===== src/rtl/mult_pkg.sv =====
// Shared definitions for the shift-and-add multiplier: FSM encoding and default operand width.
package mult_pkg;

   localparam int MULT_WIDTH = 8;

   typedef enum logic [1:0] {
      IDLE = 2'd0,
      RUN  = 2'd1,
      DONE = 2'd2
   } state_t;

endpackage


===== src/rtl/add_w_cout.sv =====
// WIDTH-bit unsigned adder with carry out; the carry is kept so the accumulate step is exact.
module add_w_cout #(
   parameter int WIDTH = 8
) (
   input  logic [WIDTH-1:0] x,
   input  logic [WIDTH-1:0] y,
   output logic [WIDTH-1:0] sum,
   output logic             cout
);

   assign {cout, sum} = {1'b0, x} + {1'b0, y};

endmodule


===== src/rtl/shift_add_multiplier8.sv =====
// Sequential unsigned shift-and-add multiplier: one adder pass per cycle, WIDTH cycles per product.
// Handshakes: a transfer occurs on a rising edge where valid && ready; valid never depends on ready.
module shift_add_multiplier8
   import mult_pkg::*;
#(
   parameter int WIDTH = MULT_WIDTH
) (
   input  logic               clk,
   input  logic               rst,
   input  logic               in_valid,
   output logic               in_ready,
   input  logic [WIDTH-1:0]   a,
   input  logic [WIDTH-1:0]   b,
   output logic               out_valid,
   input  logic               out_ready,
   output logic [2*WIDTH-1:0] product,
   output state_t             dbg_state
);

   localparam int CW = $clog2(WIDTH + 1);

   state_t             state_q, state_d;
   logic [WIDTH-1:0]   m_q, m_d;
   logic [2*WIDTH-1:0] p_q, p_d;
   logic [CW-1:0]      count_q, count_d;

   logic [WIDTH-1:0]   addend;
   logic [WIDTH-1:0]   sum;
   logic               cout;

   // Low half of P holds the unconsumed multiplier bits; bit 0 selects this step's addend.
   assign addend = p_q[0] ? m_q : '0;

   add_w_cout #(.WIDTH(WIDTH)) u_add (
      .x    (p_q[2*WIDTH-1:WIDTH]),
      .y    (addend),
      .sum  (sum),
      .cout (cout)
   );

   always_ff @(posedge clk or posedge rst) begin
      if (rst) begin
         state_q <= IDLE;
         m_q     <= '0;
         p_q     <= '0;
         count_q <= '0;
      end else begin
         state_q <= state_d;
         m_q     <= m_d;
         p_q     <= p_d;
         count_q <= count_d;
      end
   end

   always_comb begin
      state_d   = state_q;
      m_d       = m_q;
      p_d       = p_q;
      count_d   = count_q;
      in_ready  = 1'b0;
      out_valid = 1'b0;
      case (state_q)
         IDLE: begin
            in_ready = 1'b1;
            if (in_valid) begin
               m_d     = a;
               p_d     = {{WIDTH{1'b0}}, b};
               count_d = CW'(WIDTH);
               state_d = RUN;
            end
         end
         RUN: begin
            // Carry lands in the MSB so no product bit is ever lost.
            p_d     = {cout, sum, p_q[WIDTH-1:1]};
            count_d = count_q - CW'(1);
            if (count_q == CW'(1)) begin
               state_d = DONE;
            end
         end
         DONE: begin
            out_valid = 1'b1;
            if (out_ready) begin
               state_d = IDLE;
            end
         end
         default: begin
            state_d = IDLE;
         end
      endcase
   end

   assign product   = p_q;
   assign dbg_state = state_q;

endmodule


===== config.mk =====
export PLATFORM = ihp-sg13g2
export DESIGN_NAME = shift_add_multiplier8
export DESIGN_NICKNAME = d
export VERILOG_FILES = /design/src/rtl/mult_pkg.sv /design/src/rtl/add_w_cout.sv /design/src/rtl/shift_add_multiplier8.sv
export SDC_FILE = /design/constraint.sdc
export NUM_CORES = 1
export LEC_CHECK = 0
export BUFFER_PORTS_ARGS = -buffer_cell sg13g2_buf_2
export CORE_MARGIN = 25
export CORE_UTILIZATION = 54
export DETAILED_ROUTE_END_ITERATION = 8
export GPL_ROUTABILITY_DRIVEN = 0
export PLACE_DENSITY = 0.77
export SLEW_MARGIN = 20
export SYNTH_ARGS = -nofsm -noshare
export SYNTH_HDL_FRONTEND = slang
export SYNTH_SLANG_ARGS = --single-unit

===== constraint.sdc =====
create_clock -name clk -period 1.6 [get_ports clk]
set_input_delay 0.24 -clock clk [delete_from_list [all_inputs] [get_ports clk]]
set_output_delay 0.24 -clock clk [all_outputs]
set_load 0.03 [all_outputs]

Word-level counts from Yosys, hierarchy flattened
Cells that the tools add are included.
Widths: inputs -> output; s select.
{"block": "op_classes", "eq_ne": 6, "n_addsub": 2, "mux": 11, "n_reduce_logical": 5}
{"cell": "$pmux 16 s2", "n": 1}
{"cell": "$mux 16", "n": 1}
{"cell": "$add 8x8->9", "n": 1}
{"cell": "$mux 8", "n": 1}
{"cell": "$pmux 4 s2", "n": 1}
{"cell": "$mux 2", "n": 3}
{"cell": "$ne 2x2->1 const B", "n": 3}
{"cell": "$pmux 2 s3", "n": 1}
{"cell": "$eq 4x1->1 const B", "n": 1}
{"cell": "$mux 4", "n": 1}
{"cell": "$reduce_and 2->1", "n": 2}
{"cell": "$sub 4x1->4 const B", "n": 1}
{"cell": "$reduce_and 3->1", "n": 1}
{"cell": "$eq 2x1->1 const B", "n": 1}
{"cell": "$eq 2x2->1 const B", "n": 1}
{"cell": "$logic_not 2->1", "n": 1}
{"cell": "$mux 1", "n": 2}
{"cell": "$reduce_bool 2->1", "n": 1}
{"block": "word_totals", "inputBits": 20, "out_inout_bits": 20, "ff_bits": 30, "word_cells": 28}

Depth between registers and ports, before layout
Gate-level depths: netlist of the first run.
{"block": "logic_depth", "word_depth": 3, "ltp_mapped": 8, "mapped_depth_nobuf": 6}

Cells and area by module
From an unflattened synthesis of the first run, not the netlist that was laid out.
{"block": "unflattened", "cells_unflattened": 175, "hier_area_um2": 3244.0}
{"mod": "shift_add_multiplier8", "area_each_um2": 2567.3, "n_inst": 1, "cells_per_inst": 110}
{"mod": "add_w_cout", "area_each_um2": 676.7, "n_inst": 1, "cells_per_inst": 65}

Least setup slack after synthesis of the first run
OpenSTA, ideal clock, no wires.
{"block": "synth_path", "kind": "register -> register", "startpoint": "register p_q[8] (netlist: product[8])", "endpoint": "register p_q[14] (netlist: product[14])", "stages_incl_launch_ff": 6, "slack_ns": 0.306, "arrival_ns": 1.171, "synth_period_minus_slack_ns": 1.294, "n_path_buf": 0, "required_ns": 1.477, "cell_sequence": "dfrbpq_1 -> a22oi_1 -> o21ai_1 -> nand3_1 -> a221oi_1 -> mux2_2"}
{"block": "synth_via", "elab_chain_cells": 2}
{"item": "start: declaration", "line": "shift_add_multiplier8.sv:24", "text": "logic [2*WIDTH-1:0] p_q, p_d;"}
{"item": "start signal: assignment", "line": "shift_add_multiplier8.sv:50", "text": "p_q <= p_d;"}
{"item": "$add 8x8->9", "line": "add_w_cout.sv:11", "text": "assign {cout, sum} = {1'b0, x} + {1'b0, y};"}
{"item": "$pmux 16 s2", "line": "shift_add_multiplier8.sv:62", "text": "case (state_q)"}
No other way between the ends.
A chain may end at the register's enable or synchronous reset.

Final worst setup path of the first run
Ends and elaborated chain as after synthesis.

==> metrics.yaml, run 1 <==
cts_resized: 0
finClkSkew_ns: 0.00853
path_delay_family: "compound AO/OA/AOI/OAI gates"
hpwl_um: 4920
end_kind: "flip-flop"
r2r_end: "product[14]"
p_leak_nw: 131
holdPathStages: 3
min_path_type: "input port to flip-flop"
cts_tree: "built"
final_layout_size_suffix_gt1_frac: 0.218
nNetsFinal: 263
die_h_um: 126
tightest_slew_ns: 0.367
layout_common_cells: "buf_2 (41), dfrbpq_1 (30), o21ai_1 (21)"
synthesis.instances: 187
power_switching_mw: 1.39
cp_slowest_cell: "a221oi_1"
clock-sinks: 30
post-route-period-util: 0.826
clk_path_buf_depth: 2
ys_seq_area_frac: 0.475
power_frac_seq: 0.464
cts_setup_buffers: 0
antenna_cells: 0
syn_nets: 207
relSlewSlack: 0.854
outcome: "completed"
rsz0062_at_grt: "no"
drt_iter0_markers: 90
whs_endpoint: "dbg_state[1]"
yosys.area.top_type_share: 0.475
drv_fanout: 0
critPathMaxStageDelay_ns: 0.27
max_clock_freq_ghz: 0.756
cts_made_buffers: 9
critical_path_class: "flip-flop to flip-flop"
via_per_inst: 6.33
crit_buf_inv: 0
core-area_um2: 5380
r2r_cells: 5
remaining_drc_errors: 0
ys.warnings.count: 1
synthesis.area_um2: 3100
powerDensity_nw_per_um2: 1070
dr.pass1.iters: 4
cp.required_ns: 1.70
grt.overflow.total: 0
start_util: 0.576
synth_seq_cells: 30
total_power_mw: 3.93
die_width_um: 126
io_buffers: 39
syn_to_final_growth_pct: 18.0
synth_area_leaders: "dfrbpq_1 (47%), mux2_1 (11%), o21ai_1 (6.2%)"
critical_path.startpoint_type: "flip-flop"
cts.hold.buffers_added: 0
n_tap_cell: 0
worst-r2r-setup-slack_ns: 0.28
fillers: 259
final_common_cell: "buf_2"
design.die.area_um2: 15800
ir_drop_mv: 7.58
worstHoldStart: "out_ready"
setup_ws_ns: 0.278
root_buffer: "buf_4"
grtUsageTotal: 0.0578
p_int_mw: 2.54
via_count: 1537
grt_max_degree: 9
fin_cells: 243
h-tree-depth: 3
worstPathMaxFanout: 5
path_clk_slew_ns: 0.04
hold_viol: 0
tns_ns: 0
cp_data_arrival_time_ns: 1.43
swShare: 0.354
antenna_found_initial: 0
setup_viol: 0
avgRoutedWirePerCell_um: 25.8
dp.cells: 232
pwr-share-comb: 0.437
clock_latency_ns: 0.23
synth_cell_types: 25
finalCriticalPeriod_ns: 1.32
num_io_pins: 40
wirelength_um: 6270
drv_slew: 0
pre_cts_ws_ns: 0.289
std_cell_rows: 19
clockPowerShare: 0.100
grt_pass1_wl_um: 9840
crit-reg2reg-launch: "product[8]"
yosysTopAreaCell: "dfrbpq_1"
ant_nets: 0
grt_pass1_vias: 1572
path_cells: "a22oi_1 > o21ai_1 > nand3_1 > a221oi_1 > mux2_2"
syn_area_per_cell_um2: 16.6
cap_viol_max_count: 0
==> tightest hold or removal path, stage by stage <==
cell and delay [ns]:
buf_2 0.05, nor3_1 0.03, a21o_1 0.07
==> synthesized netlist by cell type <==
cell type and count:
buf_2 1, xnor2_1 7, dfrbpq_1 30, nor2_1 12, xor2_1 5, nand3_1 7
and3_1 1, and4_1 1, a21oi_1 11, buf_1 7, o21ai_1 21, nor4_1 2
inv_1 10, nand4_1 2, nand2b_1 1, a22oi_1 7, nand2_1 20, or2_1 2
nor3_1 6, a221oi_1 2, a21o_1 3, and2_1 5, mux2_2 2, nor2b_1 3
mux2_1 19
==> power by group through the flow <==
stage	Clock, mW	Sequential [mW]	Combinational [mW]
3_3_place_gp	0	1.80	1.66
4_1_cts	0.403	1.82	1.72
5_1_grt	0.438	1.87	1.90
6_report	0.391	1.82	1.71
2_1_floorplan	0	1.94	1.10
3_5_place_dp	0	1.83	1.71
==> registers in the layout, indices dropped and copies added, names as in the netlist <==
| register | count |
|---|---|
| count_q | 4 |
| dbg_state | 2 |
| product | 16 |
| m_q | 8 |
==> logic make-up (layout without fill, tap and decap cells) <==
logic type	count (synthesis)	count (layout)	synth area share
mux	21	21	0.124
xor+xnor	12	12	0.0562
flops	30	30	0.475
simple gates	62	62	0.168
compound gates	44	44	0.140
buf+inv	18	74	0.0369
==> how the worst max path moves through the flow <==
stage                     depth (start not counted)       start           to
after CTS                                         5  product[8]  product[14]
after detailed placement                          6  product[8]  product[13]
after global placement                            6  product[8]  product[13]
after floorplan                                   5  product[8]  product[14]
final                                             5  product[8]  product[14]
after global routing                              6  product[8]  product[13]
==> metal layers <==
metal   track usage  vias up  wire, um
Metal1            -      791         -
Metal3       0.0825       45      2540
Metal5            0        -        32
Metal4            0        3       224
Metal2        0.158      698      3470
==> metrics by stage <==
stage / hold slack, ns / util / instance area [um^2]
6_report: 0.198 / 0.679 / 3650
5_1_grt: 0.184 / 0.679 / 3650
4_1_cts: 0.191 / 0.679 / 3650
3_5_place_dp: 0.293 / 0.653 / 3510
3_3_place_gp: 0.285 / 0.653 / 3510
2_1_floorplan: 0.283 / - / 3100
==> cell type report <==
class                           instances  area [um^2]  area share
Clock inverter                          2         10.9     0.00298
Inverter                               10         54.4      0.0149
Multi-Input combinational cell        139         1510       0.414
Sequential cell                        30         1470       0.402
Timing Repair Buffer                   53          475       0.130
Clock buffer                            9          131      0.0357
(Power assumes the default switching activity.)
==> inputs of run 2 (changes only) <==
ABC_AREA = 1   (was default)
PLACE_DENSITY = 0.78   (was 0.77)
clock period = 1.3 ns   (was 1.6 ns; I/O delays follow)
==> run 2 against run 1 <==
Compared with the run above: the run now ends with setup timing unresolved; cell count rose by 3.3%; synthesized cell count decreased by 4.8%; maximum frequency is 1.1% higher; die area shrank 5.2%; design area fell by 4.4%; core utilization is 3.8 points higher; worst hold slack lost 0.037 ns; clock power grew 38%; via count shrank 7.9%; register-to-register slack worse by 0.29 ns; largest cell class is now registers.
==> metrics.yaml, run 2 <==
syn_to_final_growth_pct: 23.4
syn_nets: 198  # -4.3%
ys_seq_area_frac: 0.519  # +0.0447
ir_drop_mv: 8.38  # +10%
violations: "setup timing"
h-tree-depth: 3  # unchanged
dp.cells: 230  # -0.86%
die_width_um: 122  # -2.7%
remaining_drc_errors: 0  # unchanged
cts_resized: 0  # unchanged
outcome: "complete, but fails checks"
n_tap_cell: 0  # unchanged
num_io_pins: 40  # unchanged
p_leak_nw: 104  # -21%
nNetsFinal: 266  # +1.1%
via_count: 1415  # -7.9%
cts.hold.buffers_added: 0  # unchanged
max_clock_freq_ghz: 0.764  # +1.1%
powerDensity_nw_per_um2: 1230  # +15%
total_power_mw: 4.30  # +9.6%
clk_path_buf_depth: 2  # unchanged
clock-sinks: 30  # unchanged
cts_made_buffers: 9  # unchanged
grt_pass1_wl_um: 9150  # -7.0%
synth.most_common_cell: "dfrbpq_1"
multiInputGateArea_um2: 1240  # -18%
synth_seq_cells: 30  # unchanged
antenna_found_initial: 0  # unchanged
largest_reg_flops: 16  # unchanged
synth_area_leaders: "dfrbpq_1 (52%), o21ai_1 (6.1%), a21oi_1 (5.4%)"
die_h_um: 122  # -2.7%
final_common_cell: "buf_2"
critical_path_class: "flip-flop to flip-flop"
hold_viol: 0  # unchanged
cp.required_ns: 1.41  # -0.29 ns
worstPathMaxFanout: 8  # +3
wirelength_um: 5760  # -8.0%
fin_cells: 251  # +3.3%
cts_tree: "built"
hpwl_um: 4580  # -6.8%
startpoint: "product[0]"
end_kind: "flip-flop"
layout_common_cells: "buf_2 (42), dfrbpq_1 (29), buf_1 (25)"
cp_data_arrival_time_ns: 1.42  # about the same
clock_latency_ns: 0.22  # about the same
post-route-period-util: 1.01  # +0.180
grt_max_degree: 9  # unchanged
drt_iter0_markers: 71  # -21%
antenna_cells: 0  # unchanged
synthesis.area_um2: 2830  # -8.6%
grtUsageTotal: 0.0541  # -0.00369
start_util: 0.582  # +0.00574
core-area_um2: 4870  # -9.5%
grt.overflow.total: 0  # unchanged
drv_slew: 0  # unchanged
grt_pass1_vias: 1400  # -11%
setup_ws_ns: -0.00822  # -0.286 ns
design.die.area_um2: 15000  # -5.2%
seq_area_um2: 1470  # +0.12%
crit-reg2reg-launch: "product[0]"
pre_cts_ws_ns: -0.0272  # -0.316 ns
ant_nets: 0  # unchanged
drv_fanout: 0  # unchanged
tightest_slew_ns: 0.226  # -0.141 ns
synthesis.instances: 178  # -4.8%
synthFlopType: "dfrbpq_1"
yosys.area.top_type_share: 0.519  # +0.0447
finClkSkew_ns: 0.00706  # -0.00147 ns
fillers: 251  # -3.1%
relSlewSlack: 0.910  # +0.0563
via_per_inst: 5.64  # -11%
avgRoutedWirePerCell_um: 23.0  # -11%
final_area_um2: 3490  # -4.4%
finalCriticalPeriod_ns: 1.31  # -0.0140 ns
placed_area_um2: 3280  # -6.7%
dr.pass1.iters: 4  # unchanged
yosysTopAreaCell: "dfrbpq_1"
io_buffers: 39  # unchanged
path_clk_slew_ns: 0.04  # about the same
setup_viol: 1  # +1
synth_commonest_cells: "dfrbpq_1 (30), nand2_1 (20), nor2_1 (19), o21ai_1 (19), a21oi_1 (17)"
ys.warnings.count: 1  # unchanged
cap_viol_max_count: 0  # unchanged
synth_cell_types: 19  # -24%
root_buffer: "buf_4"
rsz0062_at_grt: "yes"
std_cell_rows: 18  # -1
min_path_type: "input port to flip-flop"
critical_path.startpoint_type: "flip-flop"
final_layout_size_suffix_gt1_frac: 0.267  # +0.0488
syn_area_per_cell_um2: 15.9  # -4.0%
worstHoldStart: "a[7]"
[run 2: path summary, 6_finish.rpt]
check | slack [ns] | depth (start not counted) | end
setup reg to reg | -0.008 | 16 | product[15]
hold reg to reg | 0.31 | 2 | product[7]
max in group asynchronous | 0.70 | 3 | product[10]
setup / recovery | -0.008 | 16 | product[15]
min in group asynchronous | 0.29 | 2 | product[13]
hold / removal | 0.16 | 2 | m_q[7]
[run 2: kinds of logic after synthesis]
group | share of synthesized area
buffers and inverters | 0.0429
muxes | 0.0513
DFF | 0.519
and+or+nand+nor | 0.262
xor gates and xnor gates | 0.00513
AOI/OAI and AO/OA | 0.120
[run 2: power by group]
part           switching [mW]  internal (mW)
registers               0.222           1.84
logic                    1.01          0.692
clock network           0.237          0.300
[run 2: layout make-up]
cell class	instances	area share
Sequential cell	30	0.421
Clock buffer	14	0.0478
Multi-Input combinational cell	132	0.355
Clock inverter	2	0.00312
Timing Repair Buffer	63	0.157
Inverter	10	0.0156
[run 2: routing by layer]
layer | share of wire | GRT usage | wire, um | vias up
Metal5 | 0 | 0 | 0 | -
Metal4 | 0.015 | 0 | 86 | 0
Metal3 | 0.40 | 0.0783 | 2310 | 24
Metal2 | 0.58 | 0.146 | 3360 | 634
Metal1 | - | - | - | 757
[run 2: timing repair]
| item | 4_1_cts | 5_1_grt |
|---|---|---|
| setup endpoints to repair | 2 | 3 |
| pin swaps | 2 | 3 |
| setup buffers | 2 | 3 |
[run 2: worst max-delay path: stages (launching register included)]
cell	delay, ns
dfrbpq_2	0.23
a21oi_1	0.11
o21ai_1	0.16
nand2_2	0.08
nand2_2	0.05
nand2_2	0.06
nand2_2	0.04
nand2_2	0.06
nand2_2	0.04
nand2_2	0.05
nand2_2	0.04
nand2_2	0.06
nand2_2	0.04
nand2_2	0.06
nand2_2	0.04
nand2_2	0.05
nand2_2	0.03
[run 2: stage by stage]
| step | TNS (ns) | hold WS (ns) | util |
|---|---|---|---|
| 4_1_cts | 0 | 0.156 | 0.713 |
| 2_1_floorplan | -0.114 | 0.289 | - |
| 3_3_place_gp | 0 | 0.300 | 0.674 |
| 6_report | -0.00822 | 0.161 | 0.718 |
| 5_1_grt | -0.335 | 0.145 | 0.718 |
| 3_5_place_dp | -0.0364 | 0.302 | 0.674 |
==> inputs of run 3 (changes only) <==
BUFFER_PORTS_ARGS = default   (was -buffer_cell sg13g2_buf_2)
DONT_BUFFER_PORTS = 1   (was default)
PLACE_DENSITY = 0.69   (was 0.78)
==> run 3 against run 2 <==
Compared with the run above: the run still ends with setup timing unresolved; sequential cell count stayed put; count of clock-buffer cells in the layout unchanged; register-to-register slack about the same; maximum frequency decreased by 0.28%; worst setup slack got worse by 0.0037 ns; cell count shrank 9.6%; critical path type unchanged; critical endpoint unchanged; largest cell class unchanged; largest power group unchanged.
==> metrics.yaml, run 3 (same netlist as run 2, synthesis figures left out) <==
outcome: "complete, but fails checks"
violations: "setup timing"
drv_fanout: 0  # unchanged
startpoint: "product[0]"
r2r_cells: 16  # unchanged
root_buffer: "buf_4"
nNetsFinal: 242  # -9.0%
die_h_um: 122  # unchanged
syn_to_final_growth_pct: 15.0
pre_cts_ws_ns: -0.0196  # +0.00760 ns
clock-sinks: 30  # unchanged
cp_data_arrival_time_ns: 1.42  # about the same
worst-r2r-setup-slack_ns: -0.01  # about the same
total_power_mw: 4.27  # -0.88%
critPathMaxStageDelay_ns: 0.22  # about the same
max_clock_freq_ghz: 0.762  # -0.28%
p_leak_nw: 119  # +14%
setup_viol: 1  # unchanged
crit_end: "product[15]"
n_tap_cell: 0  # unchanged
critical_path.startpoint_type: "flip-flop"
critical_path_class: "flip-flop to flip-flop"
core-area_um2: 4870  # unchanged
path_cells: "nand3_1 > o21ai_1 > nand2_2 > nand2_2 > nand2_2 > nand2_2 > nand2_2 > nand2_2 > nand2_2 > nand2_2 > nand2_2 > nand2_2 > nand2_2 > nand2_2 > nand2_2 > nand2_2"
grt.overflow.total: 0  # unchanged
cp_common_cell: "nand2_2"
cp_slowest_cell: "dfrbpq_2"
finalCriticalPeriod_ns: 1.31  # +0.00368 ns
path_clk_slew_ns: 0.04  # about the same
relSlewSlack: 0.873  # -0.0366
die_width_um: 122  # unchanged
hold_viol: 0  # unchanged
clock_latency_ns: 0.22  # about the same
cts_tree: "built"
ir_drop_mv: 9.88  # +18%
final_common_cell: "buf_1"
clk_path_buf_depth: 2  # unchanged
dp.cells: 201  # -13%
powerDensity_nw_per_um2: 1310  # +6.4%
cts_made_buffers: 9  # unchanged
ant_nets: 0  # unchanged
num_io_pins: 40  # unchanged
design.die.area_um2: 15000  # unchanged
tns_ns: -0.0119  # -0.00368 ns
end_kind: "flip-flop"
rsz0062_at_grt: "yes"
remaining_drc_errors: 0  # unchanged
grt_pass1_wl_um: 9060  # -1.0%
cap_viol_max_count: 0  # unchanged
wirelength_um: 5860  # +1.6%
post-route-period-util: 1.01  # +0.00283
min_path_type: "input port to flip-flop"
dr.pass1.iters: 4  # unchanged
cts.hold.buffers_added: 0  # unchanged
drv_slew: 0  # unchanged
grt_max_degree: 9  # unchanged
fin_cells: 227  # -9.6%
h-tree-depth: 3  # unchanged
fillers: 244  # -2.8%
tightest_slew_ns: 0.318  # +0.0919 ns
grt_pass1_vias: 1337  # -4.5%
hpwl_um: 4440  # -3.2%
via_per_inst: 5.99  # +6.3%
seq_area_um2: 1470  # unchanged
final_area_um2: 3260  # -6.8%
drt_iter0_markers: 112  # +58%
placed_area_um2: 2980  # -9.1%
worstPathMaxFanout: 6  # -2
finClkSkew_ns: 0.00440  # -0.00267 ns
r2r_end: "product[15]"
crit-reg2reg-launch: "product[0]"
antenna_cells: 0  # unchanged
io_buffers: 0  # -100%
multiInputGateArea_um2: 1250  # +0.59%
grtUsageTotal: 0.0546  # +0.000459
setup_ws_ns: -0.0119  # -0.00368 ns
antenna_found_initial: 0  # unchanged
std_cell_rows: 18  # unchanged
cp.required_ns: 1.40  # about the same
layout_common_cells: "buf_1 (40), dfrbpq_1 (29), nand2_1 (20)"
start_util: 0.582  # unchanged
final_layout_size_suffix_gt1_frac: 0.132  # -0.135
avgRoutedWirePerCell_um: 25.8  # +12%
largest_reg_flops: 16  # unchanged
via_count: 1360  # -3.9%
## run 3: changes by cell type in the layout (fill, tap and decap cells not counted)
cell | previous run | this run
nor2b_2 | 0 | 2
buf_1 | 25 | 40
buf_2 | 42 | 3
nor2b_1 | 5 | 3
## run 3: worst min path at each step
stage / from / end / cells after the start
after floorplan: count_q[0] / count_q[0] / 1
after global placement: count_q[0] / count_q[0] / 1
after detailed placement: count_q[0] / count_q[0] / 1
after CTS: a[6] / m_q[6] / 1
after global routing: a[0] / m_q[0] / 1
final: a[6] / m_q[6] / 1
## run 3: report_power, final
part / internal (mW) / switching, mW
clock: 0.300 / 0.238
sequential: 1.84 / 0.338
combinational: 0.628 / 0.915
total: 2.77 / 1.49
## run 3: worst max-delay path, delay by kind of cell (launching register included)
| family | cells | cell delay [ns] |
|---|---|---|
| compound gates | 1 | 0.15 |
| flops | 1 | 0.22 |
| simple gates | 15 | 0.83 |
## run 3: through the flow
stage / hold WS [ns] / util
after floorplan: 0.289 / -
after global placement: 0.302 / 0.613
after detailed placement: 0.313 / 0.613
after CTS: 0.0948 / 0.652
after global routing: 0.0798 / 0.669
final: 0.104 / 0.669
## run 3: layout make-up
| cell class | count | share of cell area |
|---|---|---|
| Clock buffer | 14 | 0.0513 |
| Multi-Input combinational cell | 132 | 0.383 |
| Inverter | 10 | 0.0167 |
| Sequential cell | 30 | 0.452 |
| Clock inverter | 2 | 0.00334 |
| Timing Repair Buffer | 39 | 0.0936 |
## run 3: timing repair
item                       in CTS  in global routing
setup buffers                   2                  8
pin swaps                       0                  4
cloned                          0                  0
setup endpoints to repair       2                  3
gates resized for setup         1                  3
## run 3: layer usage
metal	wire (um)	share of wire	vias to the layer above	GRT usage
Metal5	15	0.0026	-	0
Metal4	112	0.019	2	0
Metal3	2530	0.43	27	0.0804
Metal2	3200	0.55	618	0.145
Metal1	-	-	713	-
